File: src/rtl/program_loader_pkg.sv
// program_loader_pkg: shared types and constants for the program loader.
// CHECK state exists only when PROGRAM_LOADER_CHECKSUM_EN is defined.
package program_loader_pkg;

    localparam int LOADER_DATA_W = 2;
    localparam int LOADER_ADDR_W = 2;

    localparam logic [1:0] OP_NOP = 2'b00;
    localparam logic [1:0] OP_ADD = 2'b01;

    typedef enum logic [2:0] {
        S_IDLE,
        S_LOAD,
`ifdef PROGRAM_LOADER_CHECKSUM_EN
        S_CHECK,
`endif
        S_COMMIT,
        S_RUN,
        S_ERROR
    } loader_state_t;

endpackage

File: src/rtl/program_loader.sv
// program_loader: streams program words into CPU memory, holds the CPU in reset until loaded.
// Optional trailing checksum word: define PROGRAM_LOADER_CHECKSUM_EN.
module program_loader
    import program_loader_pkg::*;
#(
    parameter int DATA_W = LOADER_DATA_W,
    parameter int ADDR_W = LOADER_ADDR_W
) (
    input  logic              clk,
    input  logic              rst,
    input  logic              load_start,
    input  logic              in_valid,
    input  logic [DATA_W-1:0] in_data,
    output logic              in_ready,
    output logic              mem_we,
    output logic [ADDR_W-1:0] mem_addr,
    output logic [DATA_W-1:0] mem_wdata,
    output logic              cpu_run,
    output logic              busy,
    output logic              error
);

    localparam int DEPTH = 2**ADDR_W;

    loader_state_t state, state_nxt;
    logic [ADDR_W:0] cnt;
    logic            accept, wr, last, start;

`ifdef PROGRAM_LOADER_CHECKSUM_EN
    localparam loader_state_t AFTER_LOAD = S_CHECK;
    logic [DATA_W-1:0] sum;
    logic              match;
    assign in_ready = state == S_LOAD || state == S_CHECK;
    assign busy     = state == S_LOAD || state == S_CHECK || state == S_COMMIT;
    assign error    = state == S_ERROR;
`else
    localparam loader_state_t AFTER_LOAD = S_COMMIT;
    assign in_ready = state == S_LOAD;
    assign busy     = state == S_LOAD || state == S_COMMIT;
    assign error    = 1'b0;
`endif

    assign accept  = in_valid && in_ready;
    assign wr      = accept && state == S_LOAD;
    assign last    = cnt == (ADDR_W+1)'(DEPTH-1);
    assign start   = state != S_LOAD && state_nxt == S_LOAD;
    assign cpu_run = state == S_RUN;

    always_comb begin
        state_nxt = state;
        case (state)
            S_IDLE, S_RUN, S_ERROR: state_nxt = load_start ? S_LOAD : state;
            S_LOAD:                 state_nxt = wr && last ? AFTER_LOAD : state;
`ifdef PROGRAM_LOADER_CHECKSUM_EN
            S_CHECK:                state_nxt = accept ? S_COMMIT : state;
            S_COMMIT:               state_nxt = match ? S_RUN : S_ERROR;
`else
            S_COMMIT:               state_nxt = S_RUN;
`endif
            default:                state_nxt = S_IDLE;
        endcase
    end

    always_ff @(posedge clk or negedge rst) begin
        if (!rst) begin
            state     <= S_IDLE;
            cnt       <= '0;
            mem_we    <= 1'b0;
            mem_addr  <= '0;
            mem_wdata <= '0;
        end else begin
            state  <= state_nxt;
            cnt    <= start ? '0 : cnt + (ADDR_W+1)'(wr);
            mem_we <= wr;
            if (wr) begin
                mem_addr  <= cnt[ADDR_W-1:0];
                mem_wdata <= in_data;
            end
        end
    end

`ifdef PROGRAM_LOADER_CHECKSUM_EN
    // sum already holds every data word by the time the checksum word arrives
    always_ff @(posedge clk or negedge rst) begin
        if (!rst) begin
            sum   <= '0;
            match <= 1'b0;
        end else begin
            sum   <= start ? '0 : wr ? sum + in_data : sum;
            match <= state == S_CHECK && accept ? in_data == sum : match;
        end
    end
`endif

endmodule

File: config.mk
export PLATFORM = ihp-sg13g2
export DESIGN_NAME = program_loader
export DESIGN_NICKNAME = d
export VERILOG_FILES = /design/src/rtl/program_loader_pkg.sv /design/src/rtl/program_loader.sv
export SDC_FILE = /design/constraint.sdc
export NUM_CORES = 1
export LEC_CHECK = 0
export BUFFER_PORTS_ARGS = -buffer_cell sg13g2_buf_1
export CAP_MARGIN = 20
export CORE_AREA = 18 18 81 84
export CTS_CLUSTER_SIZE = 6
export DETAILED_ROUTE_END_ITERATION = 7
export DIE_AREA = 0 0 99 102
export SETUP_SLACK_MARGIN = 0.05
export SYNTH_ARGS = -nofsm -noshare
export SYNTH_HDL_FRONTEND = slang
export SYNTH_SLANG_ARGS = --single-unit
File: constraint.sdc
create_clock -name clk -period 0.8 [get_ports clk]
set_input_delay 0.04 -clock clk [delete_from_list [all_inputs] [get_ports clk]]
set_output_delay 0.04 -clock clk [all_outputs]
set_load 0.01 [all_outputs]
==> results of run 1 <==
layout make-up:
cell class              instances  share of cell area (%)
clock buffers                   3                    2.39
clock inverters                 1                   0.478
inverters                       4                    2.07
multi-input cells              31                    28.2
flip-flops and latches         11                    47.7
tie cells                       1                   0.638
repair buffers                 27                    18.5
cell usage in the layout (no fill, tap or decap), drive strengths merged:
cell / instances
buf: 30
dfrbpq: 11
nand2: 6
inv: 5
o21ai: 4
nor2: 4
and2: 3
nand3: 3
mux2: 3
nor2b: 3
xor2: 2
nand4: 1
xnor2: 1
nor4: 1
tielo: 1
worst max-delay path: cells and delay by family, from the launching register on:
| kind | cells | cell delay (ns) |
|---|---|---|
| and+or+nand+nor | 2 | 0.24 |
| DFF | 1 | 0.20 |
| buffers and inverters | 2 | 0.19 |
per-layer routing:
| layer | wire [microns] | vias up |
|---|---|---|
| Metal5 | 0 | - |
| Metal4 | 11 | 0 |
| Metal3 | 755 | 2 |
| Metal2 | 758 | 156 |
| Metal1 | - | 221 |
synthesized netlist by cell type:
cell type,n
nor2_1,4
nor2b_2,2
nand2_2,1
tielo,1
nand2_1,5
and2_1,3
nor2b_1,1
mux2_1,3
nand3_1,3
nor4_1,1
inv_1,4
o21ai_1,4
xnor2_1,1
nand4_1,1
dfrbpq_1,11
xor2_1,2
buf_1,1
state kept, by name, summed over array words and instances (netlist names):
name	flops
mem_we	1
mem_addr	2
mem_wdata	2
state	3
cnt	3
kinds of logic after synthesis:
logic type | after synthesis | share of synthesized area [%]
AND/OR/NAND/NOR | 21 | 20.9
flip-flops | 11 | 60.1
buffers and inverters | 5 | 3.24
AO/OA/AOI/OAI | 4 | 4.05
XOR/XNOR | 3 | 4.86
multiplexers | 3 | 6.07
other | 1 | 0.810
power by group:
part / internal (mW) / switching (mW) / total, mW
logic: 0.340 / 0.311 / 0.650
clock network: 0.0785 / 0.107 / 0.186
registers: 1.05 / 0.0792 / 1.13
through the flow:
step / worst slack, ns / setup TNS (ns) / instance area [sq um] / power, mW / std cells
2_1_floorplan: 0.0429 / 0 / 898 / 1.49 / 48
3_3_place_gp: 0.0161 / 0 / 1030 / 1.69 / 66
5_1_grt: -0.101 / -0.578 / 1140 / 2.11 / 78
4_1_cts: -0.0423 / -0.0999 / 1110 / 1.94 / 75
6_report: -0.0310 / -0.0837 / 1140 / 1.97 / 78
3_5_place_dp: 0.00513 / 0 / 1030 / 1.71 / 66
timing repair:
action | CTS | global route
resized for setup | 4 | 5
setup buffers | 5 | 3
setup endpoints to repair | 12 | 13
pin swaps | 3 | 5
hold buffers | 0 | 0
final timing paths:
| check | from | endpoint | slack [ns] | depth (start not counted) |
|---|---|---|---|---|
| worst min-delay path | load_start | state[2]$_DFF_PN0_ | 0.03 | 2 |
| worst min register to register | mem_addr[0]$_DFFE_PN0P_ | mem_addr[0]$_DFFE_PN0P_ | 0.31 | 2 |
| max in group asynchronous | rst | cnt[1]$_DFF_PN0_ | 0.47 | 2 |
| worst max-delay path | state[0]$_DFF_PN0_ | in_ready | -0.03 | 4 |
| min in group asynchronous | rst | mem_wdata[0]$_DFFE_PN0P_ | 0.16 | 1 |
| worst max register to register | state[0]$_DFF_PN0_ | cnt[2]$_DFF_PN0_ | -0.03 | 5 |
==> results.md, run 1 <==
- Detailed Route WL: approximately 1.5 mm
- Final worst path period share: 104%
- Leakage power: 182 nW
- Slowest stage delay, CP: 0.20 ns
- Tmin final: 0.831 ns
- Row count: 17
- Worst skew pair latency: 0.16 ns
- CTS Buffer Depth: 2
- Failing checks: negative setup slack
- CTS tree: done
- Largest net degree at the start of global routing: 7
- I/O pins: 15
- Overflow after GRT: 0
- Final Util: between 20% and 30%
- N_diodes: 0
- Die width: 99 microns
- Number of global-route vias before repair: 418
- Peak Freq: about 1.2 GHz
- Final Skew: 0.00750 ns
- Top cells by area, synth: dfrbpq_1, mux2_1, nand2_1
- Max-fanout violation count: 0
- Clock root buffer: buf_2
- Final HPWL DP: approximately 1.2 mm
- Nature of the critical path endpoint: output pin
- Core area: 0.00401 sq mm
- Htree depth: 1
- First-pass GRT wire length: 2.47 mm
- RSZ-0062 raised after global routing: yes
- Final WS setup: -0.0310 ns
- Critical Path RT: 0.76 ns
- Number of port buffers: 13
- Total CTS buffers: 3
- Hold slack: 0.0332 ns
- Fill cells: 280
- Metal3 usage: 3.94%
- PwrDens: 1730 mW/mm^2
- Post-synth top area cell: dfrbpq_1
- Ordered list of cells on the worst path: nor2b_2 > buf_1 > nor2b_1 > buf_2
- Clock sinks: 11
- Via count: 379
- Post-Syn Nets: 54
- Synth Area per Inst: 18.7 sq um
- Synthesized flop and latch total: 11
- Routed len/inst: about 20 microns
- Final setup fails: 4
- Synth cell types: 17
- Final Slew Violations: 0
- Sequential area share after synthesis: roughly three fifths
- Routed vias/inst: a little under 5
- First-pass detailed-route iteration total: 4
- CP arrival: between 0.7 and 0.8 ns
- Synthesized area: around 900 sq um
- Synth top area share: 60.1%
- Max cap viols: 0
- Share of layout cells above drive strength 1: 21.8%
- Top Usage Layer GRT: Metal2
- Final hold vios: 0
- Syn. warnings: 1
- Total GRT Usage: 2.41%
- Critical path fanouts, max: 5
- Drt initial violations: 20
- Outcome: finished, violations left
- # DRC: 0
- Max IR drop VDD: 6610 uV
- Storage cell area: 543 sq um
- Metal4 GRT Util: 0%
- Antenna violations before repair: 0
- Worst Hold Class: input port to flip-flop
- P&R area growth vs syn: 26.9%
- Initial Util: 22.4%
- Final Wtd Congestion: ~0.46
- Crit start category: flip-flop
- Die ar.: 0.0101 sq mm
- Tap cells: 0
- Slew Limit Headroom: between 90 and 100%
- Crit Path Class: flip-flop to output pin
- Slowest-stage cell, CP: dfrbpq_2
- Post-DRT Antenna Nets: 0
- Clock transition at the registers of the reported paths: 0.07 ns
- Die Ht: between 100 and 150 microns
- Metal2 GRT Util: 5.88%
- Final nets: 85
- Post-Synthesis Cells: between 40 and 50
- Worst slew pin tran: roughly 0.17 ns
- Multi-input gate area: 321 sq um
Power figures use the tool's default switching activity.
==> run 2, diff against run 1 <==
==> constraint.sdc (replaced) <==
create_clock -name clk -period 0.8 [get_ports clk]
set_input_delay 0.16 -clock clk [delete_from_list [all_inputs] [get_ports clk]]
set_output_delay 0.16 -clock clk [all_outputs]
set_load 0.01 [all_outputs]
==> results.md, run 2 (synthesis results as in run 1) <==
- Outcome: finished, violations left
- Failing checks: negative setup slack
- DP Area: 0.00105 sq mm (+1.6%)
- Slew Limit Headroom: 92.6% (-0.41 points)
- PwrDens: 1740 mW/mm^2 (+0.38%)
- CTS Buffer Depth: 2 (unchanged)
- Final HPWL DP: 1.28 mm (+2.7%)
- Hold_sp: load_start
- Clock transition at the registers of the reported paths: 0.07 ns (about the same)
- Final Util: 28.5% (+0.090 points)
- Die width: 99 microns (unchanged)
- Antenna violations before repair: 0 (unchanged)
- Post-DRT Antenna Nets: 0 (unchanged)
- Crit Path Class: flip-flop to output pin
- R2R cell count: 5 (unchanged)
- # DRC: 0 (unchanged)
- Initial Util: 22.4% (unchanged)
- CP arrival: 0.71 ns (-0.08 ns)
- Htree depth: 1 (unchanged)
- Leakage power: 184 nW (+0.89%)
- RSZ-0062 raised after global routing: yes
- Share of layout cells above drive strength 1: 23.7% (+1.9 points)
- Psw: 508 uW (+2.3%)
- Placed cells: 66 (unchanged)
- Final WS setup: -0.0685 ns (-0.0374 ns)
- Commonest non-fill, non-tap cell in the layout: buf_1
- Power Total: 1.98 mW (+0.70%)
- Core area: 0.00401 sq mm (unchanged)
- N_diodes: 0 (unchanged)
- Crit start category: flip-flop
- Nature of the critical path endpoint: output pin
- Routed vias/inst: 5.26 (+8.3%)
- Clock root buffer: buf_2
- P&R area growth vs syn: 27.3%
- First-pass GRT wire length: 2.56 mm (+3.5%)
- Finished Cell Area: 0.00114 sq mm (+0.32%)
- Fin cells: 76 (-2.6%)
- Detailed Route WL: 1.60 mm (+5.0%)
- First-pass detailed-route iteration total: 3 (-1)
- R2r setup slk: -0.06 ns (-0.03 ns)
- Final hold vios: 0 (unchanged)
- Largest registers: cnt: 3 flops, state: 3 flops
- Final setup fails: 11 (+7)
- CTS tree: done
- Max-fanout violation count: 0 (unchanged)
- Via count: 400 (+5.5%)
- Tmin final: 0.868 ns (+0.0374 ns)
- Sequential share of power: 56.4% (-1.1 points)
- Count of hold-fix buffers inserted at cts: 0 (unchanged)
- Overflow after GRT: 0 (unchanged)
- Final Skew: 0.00402 ns (-0.00348 ns)
- Max cap viols: 0 (unchanged)
- Worst slew pin tran: 0.184 ns (+0.0102 ns)
- Clock sinks: 11 (unchanged)
- Worst skew pair latency: 0.17 ns (about the same)
- Final Slew Violations: 0 (unchanged)
- Routed len/inst: 21.1 microns (+7.7%)
- Crit path to: busy
- Final Wtd Congestion: 0.460 (about the same)
- Clock share of power: 9.8% (+0.4 points)
- Drt initial violations: 33 (+65%)
- Max IR drop VDD: 8290 uV (+25%)
- Worst reg2reg startpoint: state[0]$_DFF_PN0_
- Tap cells: 0 (unchanged)
- Comb power frac: 33.8% (+0.7 points)
- Worst Hold Class: input port to flip-flop
- CP startpoint: state[0]$_DFF_PN0_
- Largest net degree at the start of global routing: 7 (unchanged)
- Int Power: 1.47 mW (+0.14%)
- Total CTS buffers: 3 (unchanged)
- Switch share: 25.7% (+0.41 points)
- Number of port buffers: 13 (unchanged)
- RR Endpoint: cnt[1]$_DFF_PN0_
- Final nets: 83 (-2.4%)
- Number of global-route vias before repair: 431 (+3.1%)
- I/O pins: 15 (unchanged)
- Final worst path period share: 109% (+4.7 points)
- Total GRT Usage: 2.49% (+0.083 points)
- Highest-count cells in the layout ignoring fill and taps: buf_1, buf_2, dfrbpq_1
- Die Ht: 102 microns (unchanged)
- Die ar.: 0.0101 sq mm (unchanged)
- Peak Freq: 1.15 GHz (-4.3%)
- Critical path fanouts, max: 5 (unchanged)
- Critical Path RT: 0.64 ns (-0.12 ns)
- Row count: 17 (unchanged)
-- run 2: critical path, cell delays in order, from the launching register on --
cell      delay (ns)
dfrbpq_2        0.20
buf_2           0.09
xnor2_1         0.10
nor2_1          0.07
buf_2           0.09
-- run 2: power groups by stage --
stage / Sequential, mW / Combinational (mW) / Clock (mW)
6_report: 1.12 / 0.670 / 0.194
5_1_grt: 1.14 / 0.751 / 0.225
4_1_cts: 1.12 / 0.668 / 0.201
3_5_place_dp: 1.14 / 0.584 / 0
3_3_place_gp: 1.14 / 0.573 / 0
2_1_floorplan: 1.17 / 0.318 / 0
-- run 2: worst min-delay path by stage --
stage / cells past startpoint / slack [ns] / endpoint
floorplan: 1 / 0.22 / state[2]$_DFF_PN0_
global placement: 2 / 0.29 / mem_addr[0]$_DFFE_PN0P_
detailed placement: 2 / 0.29 / cnt[2]$_DFF_PN0_
CTS: 2 / 0.14 / state[2]$_DFF_PN0_
global route: 2 / 0.13 / state[2]$_DFF_PN0_
finish: 2 / 0.15 / state[2]$_DFF_PN0_
-- run 2: final cells by class --
type / count / area [sq um]
Clock buffer: 3 / 27.2
Multi-Input combinational cell: 31 / 325
Clock inverter: 1 / 5.44
Sequential cell: 11 / 543
Timing Repair Buffer: 25 / 210
Fill cell: 277 / 2870
Tie cell: 1 / 7.26
Inverter: 4 / 23.6
-- run 2: metrics by stage --
stage               setup TNS, ns  hold WS (ns)  setup WS [ns]
floorplan                       0         0.216         0.0429
global placement                0         0.287        0.00235
detailed placement        -0.0440         0.290        -0.0436
CTS                        -0.343         0.140        -0.0801
global route                -1.30         0.133         -0.148
finish                     -0.397         0.148        -0.0685
-- run 2: layer usage --
layer,up-vias,GRT usage [%],wire length (microns),part of all wire [%]
Metal2,178,5.64,790,49
Metal4,0,0,18,1.1
Metal5,-,0,0,0
Metal3,4,4.42,793,50
Metal1,218,-,-,-
-- run 2: what timing repair did --
| item | in CTS | in global routing |
|---|---|---|
| setup endpoints to repair | 12 | 13 |
| setup buffers | 5 | 1 |
| gates resized for setup | 8 | 1 |
| pin swaps | 4 | 2 |
